## config.mk

```make
export PLATFORM = asap7
export DESIGN_NAME = ps2_keyboard_rx
export DESIGN_NICKNAME = d
export VERILOG_FILES = /design/src/rtl/ps2_pkg.sv /design/src/rtl/ps2_byte_fifo.sv /design/src/rtl/ps2_keyboard_rx.sv
export SDC_FILE = /design/constraint.sdc
export NUM_CORES = 1
export LEC_CHECK = 0
export BUFFER_PORTS_ARGS = -buffer_cell BUFx4_ASAP7_75t_R
export CORE_ASPECT_RATIO = 1.4
export CORE_MARGIN = 2
export CORE_UTILIZATION = 65
export CORNER = TC
export CTS_BUF_LIST = BUFx2_ASAP7_75t_R BUFx4_ASAP7_75t_R BUFx8_ASAP7_75t_R
export CTS_CLUSTER_SIZE = 16
export DETAILED_ROUTE_END_ITERATION = 6
export GPL_TIMING_DRIVEN = 0
export PLACE_DENSITY = 0.93
export SLEW_MARGIN = 10
export SYNTH_ARGS = -nofsm -noshare
export SYNTH_HDL_FRONTEND = slang
export SYNTH_HIERARCHICAL = 1
export SYNTH_MINIMUM_KEEP_SIZE = 0
export SYNTH_SLANG_ARGS = --single-unit
```

## constraint.sdc

```tcl
# times in ps, capacitances in fF
create_clock -name i_clk -period 740 [get_ports i_clk]
set_input_delay 37 -clock i_clk [delete_from_list [all_inputs] [get_ports i_clk]]
set_output_delay 37 -clock i_clk [all_outputs]
set_load 0.5 [all_outputs]
```

## src/rtl/ps2_pkg.sv

```systemverilog
// Shared types and constants for the PS/2 keyboard receiver.
package ps2_pkg;

  typedef enum logic [1:0] {
    ST_IDLE,
    ST_DATA,
    ST_PARITY,
    ST_STOP
  } ps2_state_t;

  localparam logic [7:0] PS2_BREAK_CODE = 8'hF0;
  localparam logic [7:0] PS2_EXT_CODE   = 8'hE0;
  localparam int         PS2_FRAME_BITS = 11;

endpackage

```

## src/rtl/ps2_byte_fifo.sv

```systemverilog
// First-word-fall-through byte FIFO; a push into a full FIFO without a
// simultaneous pop is dropped and flagged with a one-cycle overflow pulse.
module ps2_byte_fifo #(
  parameter int DEPTH = 8
) (
  input  logic                     i_clk,
  input  logic                     i_rst_n,
  input  logic                     i_push,
  input  logic [7:0]               i_data,
  input  logic                     i_pop,
  output logic [7:0]               o_data,
  output logic                     o_valid,
  output logic [$clog2(DEPTH):0]   o_level,
  output logic                     o_overflow
);

  localparam int AW = $clog2(DEPTH);

  logic [7:0]  r_mem [DEPTH];
  logic [AW-1:0] r_wr_ptr, r_rd_ptr;
  logic [AW:0]   r_level;
  logic          r_overflow;
  logic          w_full, w_empty, w_pop, w_wr;

  assign w_full  = (r_level == (AW+1)'(DEPTH));
  assign w_empty = (r_level == '0);
  assign w_pop   = i_pop & ~w_empty;
  // A full FIFO still accepts a push when the head leaves in the same cycle.
  assign w_wr    = i_push & (~w_full | w_pop);

  always_ff @(posedge i_clk or negedge i_rst_n) begin
    if (!i_rst_n) begin
      for (int i = 0; i < DEPTH; i++) r_mem[i] <= '0;
      r_wr_ptr   <= '0;
      r_rd_ptr   <= '0;
      r_level    <= '0;
      r_overflow <= 1'b0;
    end else begin
      if (w_wr) begin
        r_mem[r_wr_ptr] <= i_data;
        r_wr_ptr        <= r_wr_ptr + 1'b1;
      end
      if (w_pop) r_rd_ptr <= r_rd_ptr + 1'b1;
      case ({w_wr, w_pop})
        2'b10:   r_level <= r_level + 1'b1;
        2'b01:   r_level <= r_level - 1'b1;
        default: r_level <= r_level;
      endcase
      r_overflow <= i_push & w_full & ~w_pop;
    end
  end

  assign o_data     = r_mem[r_rd_ptr];
  assign o_valid    = ~w_empty;
  assign o_level    = r_level;
  assign o_overflow = r_overflow;

endmodule

```

## src/rtl/ps2_keyboard_rx.sv

```systemverilog
// PS/2 keyboard receiver: pin sync, clock glitch filter, frame FSM, timeout.
// Define PS2_BREAK_FILTER_EN to drop break codes (0xF0 and the byte after it).
//
// state     | meaning
// ST_IDLE   | waiting for a start bit (strobe with data low)
// ST_DATA   | shifting in 8 data bits, LSB first
// ST_PARITY | capturing the parity bit
// ST_STOP   | checking stop bit and odd parity, then push or flag error
module ps2_keyboard_rx
  import ps2_pkg::*;
#(
  parameter int FILTER_LEN     = 8,
  parameter int TIMEOUT_CYCLES = 50000,
  parameter int FIFO_DEPTH     = 8
) (
  input  logic                          i_clk,
  input  logic                          i_rst_n,
  input  logic                          i_ps2_clk,
  input  logic                          i_ps2_data,
  output logic [7:0]                    o_rx_data,
  output logic                          o_rx_valid,
  input  logic                          i_rx_ready,
  output logic                          o_frame_err,
  output logic                          o_overflow,
  output logic [$clog2(FIFO_DEPTH):0]   o_fifo_level
);

  localparam int              TW            = $clog2(TIMEOUT_CYCLES + 1);
  localparam logic [TW-1:0]   TMO_LOAD      = TW'(TIMEOUT_CYCLES - 1);
  localparam logic [2:0]      LAST_DATA_BIT = 3'(PS2_FRAME_BITS - 4);

  logic [1:0]            r_clk_sync, r_dat_sync;
  logic [FILTER_LEN-1:0] r_filt_sr;
  logic [FILTER_LEN-1:0] w_filt_sr_next;
  logic                  r_filt_clk, w_filt_clk_next;
  logic                  r_strobe;
  logic                  w_bit;

  ps2_state_t            r_state, w_state_next;
  logic [7:0]            r_shift;
  logic [2:0]            r_bit_cnt;
  logic                  r_parity;
  logic [TW-1:0]         r_tmo_cnt;
  logic                  w_good, w_err, w_drop;
  logic                  r_frame_err, r_push;
  logic [7:0]            r_push_data;

  assign w_filt_sr_next = {r_filt_sr[FILTER_LEN-2:0], r_clk_sync[1]};
  assign w_bit          = r_dat_sync[1];

  always_comb begin
    w_filt_clk_next = r_filt_clk;
    if (w_filt_sr_next == '0)      w_filt_clk_next = 1'b0;
    else if (&w_filt_sr_next)      w_filt_clk_next = 1'b1;
  end

  // Sync flops and filter start idle-high so reset never fakes a falling edge.
  always_ff @(posedge i_clk or negedge i_rst_n) begin
    if (!i_rst_n) begin
      r_clk_sync <= 2'b11;
      r_dat_sync <= 2'b11;
      r_filt_sr  <= '1;
      r_filt_clk <= 1'b1;
      r_strobe   <= 1'b0;
    end else begin
      r_clk_sync <= {r_clk_sync[0], i_ps2_clk};
      r_dat_sync <= {r_dat_sync[0], i_ps2_data};
      r_filt_sr  <= w_filt_sr_next;
      r_filt_clk <= w_filt_clk_next;
      r_strobe   <= r_filt_clk & ~w_filt_clk_next;
    end
  end

  always_ff @(posedge i_clk or negedge i_rst_n) begin
    if (!i_rst_n) r_state <= ST_IDLE;
    else          r_state <= w_state_next;
  end

  always_comb begin
    w_state_next = r_state;
    w_good       = 1'b0;
    w_err        = 1'b0;
    case (r_state)
      ST_IDLE:   if (r_strobe && !w_bit) w_state_next = ST_DATA;
      ST_DATA:   if (r_strobe && r_bit_cnt == LAST_DATA_BIT) w_state_next = ST_PARITY;
      ST_PARITY: if (r_strobe) w_state_next = ST_STOP;
      ST_STOP: begin
        if (r_strobe) begin
          w_state_next = ST_IDLE;
          if (w_bit && (^{r_parity, r_shift})) w_good = 1'b1;
          else                                  w_err  = 1'b1;
        end
      end
      default:   w_state_next = ST_IDLE;
    endcase
    if (r_state != ST_IDLE && !r_strobe && r_tmo_cnt == '0) begin
      w_state_next = ST_IDLE;
      w_good       = 1'b0;
      w_err        = 1'b1;
    end
  end

`ifdef PS2_BREAK_FILTER_EN
  logic r_brk_flag;

  assign w_drop = (r_shift == PS2_BREAK_CODE) ||
                  (r_brk_flag && r_shift != PS2_EXT_CODE);

  always_ff @(posedge i_clk or negedge i_rst_n) begin
    if (!i_rst_n)    r_brk_flag <= 1'b0;
    else if (w_err)  r_brk_flag <= 1'b0;
    else if (w_good) begin
      if (r_shift == PS2_BREAK_CODE)    r_brk_flag <= 1'b1;
      else if (r_shift != PS2_EXT_CODE) r_brk_flag <= 1'b0;
    end
  end
`else
  assign w_drop = 1'b0;
`endif

  always_ff @(posedge i_clk or negedge i_rst_n) begin
    if (!i_rst_n) begin
      r_shift     <= '0;
      r_bit_cnt   <= '0;
      r_parity    <= 1'b0;
      r_tmo_cnt   <= TMO_LOAD;
      r_frame_err <= 1'b0;
      r_push      <= 1'b0;
      r_push_data <= '0;
    end else begin
      if (r_strobe) begin
        case (r_state)
          ST_IDLE: begin
            r_shift   <= '0;
            r_bit_cnt <= '0;
          end
          ST_DATA: begin
            r_shift   <= {w_bit, r_shift[7:1]};
            r_bit_cnt <= r_bit_cnt + 1'b1;
          end
          ST_PARITY: r_parity <= w_bit;
          default:   r_parity <= r_parity;
        endcase
      end
      // Down-counter reloads on each strobe; reaching zero mid-frame is the timeout.
      if (r_state == ST_IDLE || r_strobe) r_tmo_cnt <= TMO_LOAD;
      else if (r_tmo_cnt != '0)           r_tmo_cnt <= r_tmo_cnt - 1'b1;
      r_frame_err <= w_err;
      r_push      <= w_good & ~w_drop;
      r_push_data <= r_shift;
    end
  end

  ps2_byte_fifo #(.DEPTH(FIFO_DEPTH)) u_fifo (
    .i_clk      (i_clk),
    .i_rst_n    (i_rst_n),
    .i_push     (r_push),
    .i_data     (r_push_data),
    .i_pop      (i_rx_ready),
    .o_data     (o_rx_data),
    .o_valid    (o_rx_valid),
    .o_level    (o_fifo_level),
    .o_overflow (o_overflow)
  );

  assign o_frame_err = r_frame_err;

endmodule

```

==> impl_metrics.py, run 1 <==
metrics = {
    "run_status": {
        "outcome": "complete, no violations",
    },
    "critical_path": {
        "crit_buf_inv": 1,
        "cp-end-kind": "register",
        "timing.rr.end": "u_fifo/o_level[2]",
        "worst-path-stages": 8,
        "crit_family": "simple AND/OR/NAND/NOR gates",
        "crit_start": "u_fifo/o_level[1]",
        "cp_max_fo": 7,
        "worstReg2RegStart": "u_fifo/o_level[1]",
        "reg2reg_setup_slack_ps": 368,
        "ff2ff_path_depth": 8,
        "slowest_stage": "DFFASRHQNx1",
        "cp_slowest_stage_delay_ps": 87,
        "cp-endpoint": "u_fifo/o_level[2]",
        "cp-start-kind": "register",
        "path_cells": "AND4x1, OR2x2, NOR2x1, FAx1, INVx1, OR5x2, NAND2x1, OR4x1",
        "critPathKind": "reg2reg",
        "arrival_ps": 431,
        "cp_data_required_time_ps": 799,
    },
    "place": {
        "gp_congestion": 0.591,
        "dpl.hpwl_um": 1330,
        "place_ws_ps": 375,
        "numPortBuffers": 19,
        "place_area_um2": 108,
    },
    "sta": {
        "max_freq_mhz": 2680,
        "slew-limit-headroom_pct": 42.1,
        "setup_tns_ps": 0,
        "fin_crit_sh_pct": 50.3,
        "rsz0062_at_grt": "no",
        "period_needed_ps": 372,
        "worst_slew_pin_slew_ps": 185,
        "final-setup-viol-count": 0,
        "slew_viol_final": 0,
        "hold_violations": 0,
        "finClkSkew_ps": 6.78,
        "setup_ws_ps": 368,
        "fin_hold_ws_ps": 6.11,
    },
    "cells_and_area": {
        "final_cell_mix": "128 x DFFASRHQNx1, 128 x TIEHIx1, 106 x INVx1, 69 x AND3x1, 54 x AO21x1",
        "multi_input_area_um2": 40.1,
        "antennaDiodeCount": 0,
        "nNetsFinal": 845,
        "final_core_util_pct": 78.4,
        "post-route-cell-area_um2": 113,
        "drive_gt1_share_pct": 26.1,
        "area_growth_pct": 16.6,
        "fillers": 623,
        "ff_latch_area_um2": 48.5,
    },
    "synthesis": {
        "async_reset_ff_share_pct": 100,
        "avgSynthCellArea_um2": 0.146,
        "yosysWarnings": 33,
        "synthCells": 664,
        "synth_top_cell_area_share_pct": 50.1,
        "ys_ff_latch": 128,
        "synth_ff_type": "DFFASRHQNx1",
        "synth_area_um2": 96.9,
        "synth_area_leaders": "DFFASRHQNx1 50%, AND3x1 6.2%, AO21x1 4.9%, INVx1 4.8%, NAND2x1 4.6%",
        "synth_area_leader_cell": "DFFASRHQNx1",
        "yosysUniqueCellTypes": 39,
        "synth.yosys.seq_area_share_pct": 50.1,
    },
    "die": {
        "io_pins": 20,
        "dieArea_um2": 264,
        "row_count": 52,
        "dieWidth_um": 14.3,
        "start_util_pct": 67.3,
        "fp.dieH_um": 18.4,
        "core_um2": 144,
    },
    "detailed_routing": {
        "viasPerCell": 6.99,
        "route.m3.wl_um": 1070,
        "wl_m4_um": 173,
        "vias": 6675,
        "top_layer_used": "M5",
        "m2Wirelength_um": 541,
        "wl_per_cell_um": 1.92,
        "finalWirelength_um": 1830,
        "drt-pass1-iter-count": 6,
        "ant_nets": 0,
        "drc": 0,
        "drt_iter0_drc": 185,
    },
    "pwr": {
        "p_leak_nw": 88.5,
        "p_per_area_nw_per_um2": 4230,
        "ir_drop_uv": 3930,
        "p_int_mw": 0.306,
        "switching_share_pct": 36.0,
        "pwr-share-seq_pct": 29.9,
        "p_comb_share_pct": 34.8,
        "power.share.clock_pct": 35.3,
        "switchingPower_mw": 0.172,
    },
    "cts": {
        "ctsHoldBuffers": 8,
        "cts_tree": "built",
        "cts_made_buffers": 17,
        "htree_num_levels": 4,
        "clk_pin_slew_ps": 18,
        "cts_buffer_depth": 2,
        "clkSinkCount": 128,
        "cts_setup_buffers": 0,
        "worstSkewPairLatency_ps": 78,
        "cts_root_buf": "BUFx4",
        "ctsResizeCount": 0,
    },
    "global_route": {
        "grt_max_degree": 51,
        "grt_pass1_vias": 6243,
        "grt_pass1_wl_um": 3020,
        "overflow": 0,
        "grt_util_all_layers_pct": 8.52,
    },
    "job": {
        "cap_violations": 0,
    },
    "worst_hold_path": {
        "hp-class": "in2async",
    },
}
## synthesized netlist by cell type (all sizes together), types with 6 or more instances
| cell type | count |
|---|---|
| DFFASRHQN | 128 |
| INV | 106 |
| AO21 | 83 |
| AND3 | 69 |
| NAND2 | 52 |
| BUF | 34 |
| OA211 | 29 |
| OA21 | 26 |
| OR3 | 25 |
| XNOR2 | 17 |
| AND4 | 16 |
| AND2 | 14 |
| OAI21 | 14 |
| NOR2 | 13 |
| AND5 | 7 |
| AOI21 | 7 |
| OR4 | 6 |
## kinds of logic after synthesis
logic type | Yosys count | share of synthesized area [%]
flops | 128 | 50.1
xor+xnor | 20 | 3.34
buf+inv | 140 | 8.50
other cells | 2 | 0.0903
simple gates | 211 | 20.6
fa+ha+maj | 1 | 0.211
compound gates | 162 | 17.2
## registers in the layout, indices dropped and copies added (netlist names), 2 cells and up
name and cells:
r_tmo_cnt 16, u_fifo/r_rd_ptr 3, r_dat_sync 2, r_clk_sync 2
r_push_data 8, u_fifo/o_level 4, u_fifo/r_mem 64, r_shift 8
u_fifo/r_wr_ptr 3, r_bit_cnt 3, r_state 2, r_filt_sr 7
## layout make-up
cell class                 count  area share (%)
timing repair buffer          30            3.07
tie                          128            4.95
tap                          104            2.68
multi-input combinational    394            35.4
buffer                        34            3.19
clock inverter                13           0.981
inverter                     106            4.10
sequential                   128            42.9
clock buffer                  18            2.63
## layer usage
metal	vias up	track usage, %
M7	-	0
M6	0	0
M5	0	2.18
M4	41	1.79
M3	510	19.9
M2	3682	17.1
M1	2442	-
## per-stage QoR
step                      cells  power [mW]
after CTS                   954       0.477
after global placement      913       0.306
final                       955       0.477
after floorplan             790       0.265
after detailed placement    915       0.310
after global routing        955       0.493
## worst min path at each step
| stage | cells after the start | to | slack [ps] | from |
|---|---|---|---|---|
| 2_1_floorplan | 0 | r_clk_sync[0] | 10 | i_rst_n |
| 3_3_place_gp | 1 | r_dat_sync[1] | 47 | r_dat_sync[0] |
| 3_5_place_dp | 1 | r_dat_sync[1] | 49 | r_dat_sync[0] |
| 4_1_cts | 3 | r_dat_sync[0] | 0.3 | i_ps2_data |
| 5_1_grt | 4 | u_fifo/r_mem[24] | 7 | i_rst_n |
| 6_report | 4 | u_fifo/r_mem[24] | 6 | i_rst_n |
## worst register-to-register path, delay by kind of cell (launching register included)
| kind | cells | stage delay, ps |
|---|---|---|
| simple gates | 6 | 199 |
| fa+ha+maj | 1 | 42 |
| flops | 1 | 87 |
| buf+inv | 1 | 24 |
## power groups by stage
stage / sequential [mW] / combinational (mW) / clock [mW]
after CTS: 0.143 / 0.165 / 0.169
after floorplan: 0.145 / 0.119 / 0
after detailed placement: 0.146 / 0.164 / 0
after global routing: 0.143 / 0.173 / 0.177
after global placement: 0.146 / 0.160 / 0
final: 0.143 / 0.166 / 0.169
(Power assumes the default switching activity.)
==> run 2: changes to the inputs <==
--- a/config.mk
+++ b/config.mk
@@ -5,16 +5,17 @@
 export SDC_FILE = /design/constraint.sdc
 export NUM_CORES = 1
 export LEC_CHECK = 0
+export ABC_AREA = 1
 export BUFFER_PORTS_ARGS = -buffer_cell BUFx4_ASAP7_75t_R
 export CORE_ASPECT_RATIO = 1.4
 export CORE_MARGIN = 2
-export CORE_UTILIZATION = 65
+export CORE_UTILIZATION = 58
 export CORNER = TC
 export CTS_BUF_LIST = BUFx2_ASAP7_75t_R BUFx4_ASAP7_75t_R BUFx8_ASAP7_75t_R
 export CTS_CLUSTER_SIZE = 16
 export DETAILED_ROUTE_END_ITERATION = 6
 export GPL_TIMING_DRIVEN = 0
-export PLACE_DENSITY = 0.93
+export PLACE_DENSITY = 0.88
 export SLEW_MARGIN = 10
 export SYNTH_ARGS = -nofsm -noshare
 export SYNTH_HDL_FRONTEND = slang
==> constraint.sdc (replaced) <==
# times in ps, capacitances in fF
create_clock -name i_clk -period 340 [get_ports i_clk]
set_input_delay 17 -clock i_clk [delete_from_list [all_inputs] [get_ports i_clk]]
set_output_delay 17 -clock i_clk [all_outputs]
set_load 0.5 [all_outputs]
==> impl_metrics.py, run 2 <==
metrics = {
    "cells_and_area": {
        "post-route-cell-area_um2": 116,
        "final_core_util_pct": 70.2,
        "antennaDiodeCount": 0,
        "largest_reg_flops": 64,
        "area_growth_pct": 17.6,
        "final_cell_mix": "128 x DFFASRHQNx1, 128 x TIEHIx1, 82 x OAI21x1, 71 x INVx1, 64 x OR4x1",
        "fillers": 712,
        "top_regs": "u_fifo/r_mem (64), r_tmo_cnt (16)",
        "regMostFlops": "u_fifo/r_mem",
        "finalNonFillerCells": 947,
        "drive_gt1_share_pct": 22.8,
        "nNetsFinal": 830,
    },
    "critical_path": {
        "reg2reg_setup_slack_ps": 30,
        "timing.rr.end": "u_fifo/o_level[2]",
        "cp-end-kind": "output pin",
        "slowest_stage": "DFFASRHQNx1",
        "cp_max_fo": 10,
        "worstReg2RegStart": "u_fifo/o_level[1]",
        "cp_data_required_time_ps": 323,
        "critPathKind": "reg2out",
        "crit_family": "buffers and inverters",
        "arrival_ps": 315,
        "cp-start-kind": "register",
        "path_cells": "BUFx6f, BUFx4f, OR3x1, OA211x2, AOI22x1, BUFx4",
        "ff2ff_path_depth": 8,
        "cp_slowest_stage_delay_ps": 61,
        "crit_buf_inv": 3,
    },
    "synthesis": {
        "synth_area_leader_cell": "DFFASRHQNx1",
        "synth_area_um2": 98.9,
        "synth.most_common_cell": "DFFASRHQNx1",
        "yosysWarnings": 33,
        "yosysUniqueCellTypes": 38,
        "synth_ff_type": "DFFASRHQNx1",
        "ys_ff_latch": 128,
        "synthCells": 642,
        "synth_top_cell_area_share_pct": 49.1,
        "synthTopCellsByCount": "128 x DFFASRHQNx1, 82 x OAI21x1, 73 x INVx1",
        "avgSynthCellArea_um2": 0.154,
        "async_reset_ff_share_pct": 100,
        "synth.yosys.seq_area_share_pct": 49.1,
        "synth_area_leaders": "DFFASRHQNx1 49%, OAI21x1 9.7%, OR4x1 6.6%, AO21x1 3.7%, INVx1 3.2%",
    },
    "cts": {
        "htree_num_levels": 4,
        "cts_tree": "built",
        "worstSkewPairLatency_ps": 79,
        "clk_pin_slew_ps": 17,
        "cts_buffer_depth": 2,
        "cts_root_buf": "BUFx4",
        "cts_made_buffers": 17,
        "clkSinkCount": 128,
    },
    "detailed_routing": {
        "route.m3.wl_um": 1150,
        "vias": 6816,
        "wl_m4_um": 180,
        "drt-pass1-iter-count": 4,
        "ant_nets": 0,
        "finalWirelength_um": 1970,
        "drt_iter0_drc": 176,
        "wl_per_cell_um": 2.08,
        "m2Wirelength_um": 571,
        "drc": 0,
        "viasPerCell": 7.20,
    },
    "place": {
        "numPortBuffers": 19,
        "place_ws_ps": 31.7,
        "place_area_um2": 110,
        "gp_congestion": 0.591,
        "dpl.hpwl_um": 1510,
        "place_inst": 901,
    },
    "die": {
        "dieWidth_um": 15.0,
        "row_count": 56,
        "fp.dieH_um": 19.4,
        "core_um2": 166,
        "dieArea_um2": 292,
        "io_pins": 20,
        "start_util_pct": 59.7,
    },
    "sta": {
        "fin_crit_sh_pct": 97.6,
        "fin_hold_ws_ps": 7.45,
        "setup_ws_ps": 8.24,
        "hold_violations": 0,
        "max_freq_mhz": 3010,
        "period_needed_ps": 332,
        "slew-limit-headroom_pct": 37.2,
        "worst_slew_pin_slew_ps": 201,
        "slew_viol_final": 0,
        "setup_tns_ps": 0,
        "final-setup-viol-count": 0,
        "finClkSkew_ps": 4.98,
    },
    "global_route": {
        "grt_util_all_layers_pct": 8.26,
        "grt_pass1_vias": 6473,
        "grt_pass1_wl_um": 3210,
        "overflow": 0,
        "grt_max_degree": 47,
    },
    "worst_hold_path": {
        "hp-class": "in2async",
    },
    "run_status": {
        "outcome": "complete, no violations",
    },
    "pwr": {
        "p_leak_nw": 89.6,
        "p_per_area_nw_per_um2": 11800,
        "totalPowerFinal_mw": 1.37,
        "ir_drop_uv": 9250,
    },
    "job": {
        "cap_violations": 0,
    },
}
run 2: cell count changes in the layout (fill, tap and decap cells not counted), moves of 11 or more:
cell,previous run,this run
OA211x2,29,18
AO21x2,29,0
OA21x2,26,4
XNOR2x2,15,4
AND3x1,69,13
INVx1,106,71
OAI21x1,14,82
XOR2x2,3,17
NAND2x1,51,30
OR4x1,6,64
AO21x1,54,42
AO22x1,0,11
run 2: area by class of cell:
| type | count | area, um^2 | area share (%) |
|---|---|---|---|
| buffer | 41 | 3.99 | 3.43 |
| sequential | 128 | 48.5 | 41.7 |
| inverter | 80 | 3.69 | 3.17 |
| clock inverter | 10 | 0.977 | 0.840 |
| timing repair buffer | 37 | 4.01 | 3.45 |
| tie | 128 | 5.60 | 4.81 |
| tap | 112 | 3.27 | 2.81 |
| clock buffer | 20 | 3.22 | 2.77 |
| multi-input combinational | 391 | 43.1 | 37.0 |
run 2: kinds of logic (layout without fill, tap and decap cells):
kind of cell | Yosys count | after routing | share of synthesized area (%)
other cells | 2 | 128 | 0.0885
xor+xnor | 23 | 23 | 3.76
buf+inv | 121 | 188 | 7.36
fa+ha+maj | 1 | 1 | 0.206
simple gates | 191 | 191 | 19.6
compound gates | 176 | 176 | 19.9
flops | 128 | 128 | 49.1
run 2: how the worst max path moves through the flow:
stage,startpoint,to,cells past startpoint
after CTS,u_fifo/r_rd_ptr[1],o_rx_data[1],7
after detailed placement,u_fifo/o_level[1],u_fifo/o_level[2],8
final,u_fifo/r_rd_ptr[1],o_rx_data[3],6
after global routing,u_fifo/r_rd_ptr[1],o_rx_data[2],6
after floorplan,u_fifo/o_level[1],u_fifo/o_level[2],8
after global placement,u_fifo/o_level[1],u_fifo/o_level[2],8
run 2: tightest hold or removal path, stage by stage:
cell and delay [ps]:
BUFx2 13, BUFx2 16, BUFx2 16, BUFx4 27, BUFx24 28
run 2: timing repair:
action / CTS / global route
endpoints found under the hold margin: 45 / 0
pin swaps: 0 / 0
hold buffers: 14 / 0
setup buffers: 0 / 2
endpoints found under the setup margin: 7 / 7
resized for setup: 9 / 10
run 2: layer usage:
layer	global-route usage, %	share of wire (%)
M2	15.7	29
M3	19.4	58
M4	1.94	9.1
M5	2.42	3.0
M6	0.0625	0.051
M7	0.267	0.30
run 2: report_power, final:
group          internal (mW)  total [mW]  switching (mW)
registers              0.399       0.439          0.0395
clock network          0.190       0.362           0.171
logic                  0.289       0.569           0.280
total                  0.878        1.37           0.491
==> run 3: changes to the inputs <==
--- a/config.mk
+++ b/config.mk
@@ -5,17 +5,17 @@
 export SDC_FILE = /design/constraint.sdc
 export NUM_CORES = 1
 export LEC_CHECK = 0
-export ABC_AREA = 1
+export ABC_AREA = 0
 export BUFFER_PORTS_ARGS = -buffer_cell BUFx4_ASAP7_75t_R
 export CORE_ASPECT_RATIO = 1.4
 export CORE_MARGIN = 2
-export CORE_UTILIZATION = 58
+export CORE_UTILIZATION = 64
 export CORNER = TC
 export CTS_BUF_LIST = BUFx2_ASAP7_75t_R BUFx4_ASAP7_75t_R BUFx8_ASAP7_75t_R
 export CTS_CLUSTER_SIZE = 16
 export DETAILED_ROUTE_END_ITERATION = 6
 export GPL_TIMING_DRIVEN = 0
-export PLACE_DENSITY = 0.88
+export PLACE_DENSITY = 0.92
 export SLEW_MARGIN = 10
 export SYNTH_ARGS = -nofsm -noshare
 export SYNTH_HDL_FRONTEND = slang
==> constraint.sdc (replaced) <==
# times in ps, capacitances in fF
create_clock -name i_clk -period 320 [get_ports i_clk]
set_input_delay 16 -clock i_clk [delete_from_list [all_inputs] [get_ports i_clk]]
set_output_delay 16 -clock i_clk [all_outputs]
set_load 0.5 [all_outputs]
==> impl_metrics.py, run 3 (same netlist as run 1, synthesis figures left out) <==
metrics = {
    "run_status": {
        "outcome": "complete, but fails checks",
        "violations": "negative setup slack",
    },
    "global_route": {
        "grt_util_all_layers_pct": 8.44,
        "overflow": 0,
        "grt_pass1_wl_um": 3000,
        "grt_pass1_vias": 6176,
        "use_m2_pct": 16.6,
        "grt_max_degree": 41,
        "top_usage_layer": "M3",
        "grt_util_m4_pct": 1.85,
        "use_m3_pct": 19.7,
    },
    "cells_and_area": {
        "drive_gt1_share_pct": 29.4,
        "fillers": 581,
        "finalNonFillerCells": 981,
        "regMostFlops": "u_fifo/r_mem",
        "final_core_util_pct": 79.6,
        "largest_reg_flops": 64,
        "final_cell_mix": "128 x DFFASRHQNx1, 128 x TIEHIx1, 105 x INVx1, 69 x AND3x1, 54 x AO21x1",
        "antennaDiodeCount": 0,
        "nNetsFinal": 869,
        "area_growth_pct": 21.2,
        "top_regs": "u_fifo/r_mem (64), r_tmo_cnt (16)",
    },
    "detailed_routing": {
        "viasPerCell": 6.91,
        "drc": 0,
        "drt_iter0_drc": 169,
        "wl_per_cell_um": 1.92,
        "drt-pass1-iter-count": 4,
        "ant_nets": 0,
        "finalWirelength_um": 1890,
        "vias": 6782,
    },
    "critical_path": {
        "cp-start-kind": "register",
        "cp-end-kind": "register",
        "ff2ff_path_depth": 9,
        "cp_max_fo": 5,
        "worstReg2RegStart": "u_fifo/o_level[2]",
        "crit_start": "u_fifo/o_level[2]",
        "arrival_ps": 381,
        "critPathKind": "reg2reg",
        "cp_data_required_time_ps": 380,
        "reg2reg_setup_slack_ps": -1,
        "timing.rr.end": "u_fifo/o_level[2]",
        "cp-endpoint": "u_fifo/o_level[2]",
    },
    "pwr": {
        "pwr-share-seq_pct": 26.3,
        "power.share.clock_pct": 31.4,
        "p_leak_nw": 94.9,
        "ir_drop_uv": 10500,
        "p_per_area_nw_per_um2": 10600,
        "switching_share_pct": 34.0,
        "p_int_mw": 0.817,
        "totalPowerFinal_mw": 1.24,
        "p_comb_share_pct": 42.3,
        "switchingPower_mw": 0.421,
    },
    "cts": {
        "clk_pin_slew_ps": 15,
        "cts_tree": "built",
        "htree_num_levels": 4,
        "cts_buffer_depth": 2,
        "worstSkewPairLatency_ps": 77,
        "cts_made_buffers": 17,
        "clkSinkCount": 128,
        "cts_root_buf": "BUFx4",
    },
    "sta": {
        "hold_violations": 0,
        "rsz0062_at_grt": "yes",
        "fin_hold_ws_ps": 3.95,
        "period_needed_ps": 321,
        "slew-limit-headroom_pct": 60.7,
        "final-setup-viol-count": 2,
        "slew_viol_final": 0,
        "fin_crit_sh_pct": 100,
        "max_freq_mhz": 3110,
        "setup_ws_ps": -1.10,
        "worst_slew_pin_slew_ps": 126,
        "finClkSkew_ps": 4.91,
    },
    "die": {
        "io_pins": 20,
        "core_um2": 148,
        "start_util_pct": 65.7,
        "fp.dieH_um": 18.6,
        "dieArea_um2": 267,
        "row_count": 53,
        "dieWidth_um": 14.4,
    },
    "worst_hold_path": {
        "hp-class": "in2async",
    },
    "place": {
        "place_inst": 918,
        "gp_congestion": 0.598,
        "numPortBuffers": 19,
        "dpl.hpwl_um": 1330,
    },
    "job": {
        "cap_violations": 0,
    },
}
[run 3: changes by cell type in the layout (fill, tap and decap cells not counted), sizes merged, moves of 12 or more]
cell	previous run	this run
AND3	13	69
OR4	64	6
NAND2	33	52
AND4	4	16
OAI21	82	14
XNOR2	4	17
INV	89	117
AO21	42	83
OA21	4	26
NOR2	28	13
XOR2	19	3
[run 3: cell type report]
cell class                      count  area (um^2)  share of cell area (%)
Timing Repair Buffer               54         6.23                    5.30
Clock buffer                       20         3.32                    2.83
Tie cell                          128         5.60                    4.77
Clock inverter                     11        0.787                   0.671
Inverter                          106         4.65                    3.96
Tap cell                          106         3.09                    2.63
Multi-Input combinational cell    394         40.7                    34.7
Buffer                             34         4.49                    3.82
Sequential cell                   128         48.5                    41.3
[run 3: metal layers]
| metal | share of wire (%) | wire length (um) |
|---|---|---|
| M2 | 30 | 564 |
| M3 | 58 | 1090 |
| M4 | 9.3 | 175 |
| M5 | 3.0 | 56 |
| M6 | 0 | 0 |
| M7 | 0 | 0 |
[run 3: timing repair]
action,4_1_cts,5_1_grt
pin swaps,2,19
hold buffers,13,0
endpoints found under the setup margin,10,10
endpoints found under the hold margin,91,0
gates resized for setup,20,32
setup buffers,8,8
cloned,2,1
[run 3: worst min path at each step]
| stage | end | slack [ps] | cells past startpoint |
|---|---|---|---|
| after floorplan | r_clk_sync[0] | -11 | 0 |
| after global placement | r_clk_sync[0] | 29 | 1 |
| after detailed placement | r_dat_sync[0] | 29 | 1 |
| after CTS | u_fifo/r_mem[27] | 5 | 5 |
| after global routing | u_fifo/o_level[1] | 4 | 5 |
| final | u_fifo/o_level[1] | 4 | 5 |
[run 3: power groups by stage]
stage	logic, mW	clock network (mW)	registers [mW]
after detailed placement	0.383	0	0.338
after global routing	0.544	0.408	0.326
final	0.524	0.388	0.326
after global placement	0.371	0	0.337
after floorplan	0.276	0	0.336
after CTS	0.450	0.389	0.326
[run 3: metrics by stage]
stage          area (um^2)  setup slack [ps]  setup TNS [ps]
2_1_floorplan          102             -10.2           -15.7
3_3_place_gp           107             -28.0           -51.1
3_5_place_dp           109             -42.2           -81.6
4_1_cts                115             -1.22           -1.85
5_1_grt                117             -12.8           -78.9
6_report               117             -1.10           -1.33
[run 3: critical path: stages, from the launching register on]
cell	delay (ps)
DFFASRHQNx1	61
BUFx6f	22
AND4x1	36
OR2x6	27
NOR2x2	12
FAx1	33
INVx1	22
OR5x2	52
NAND2x1	16
OR4x1	22
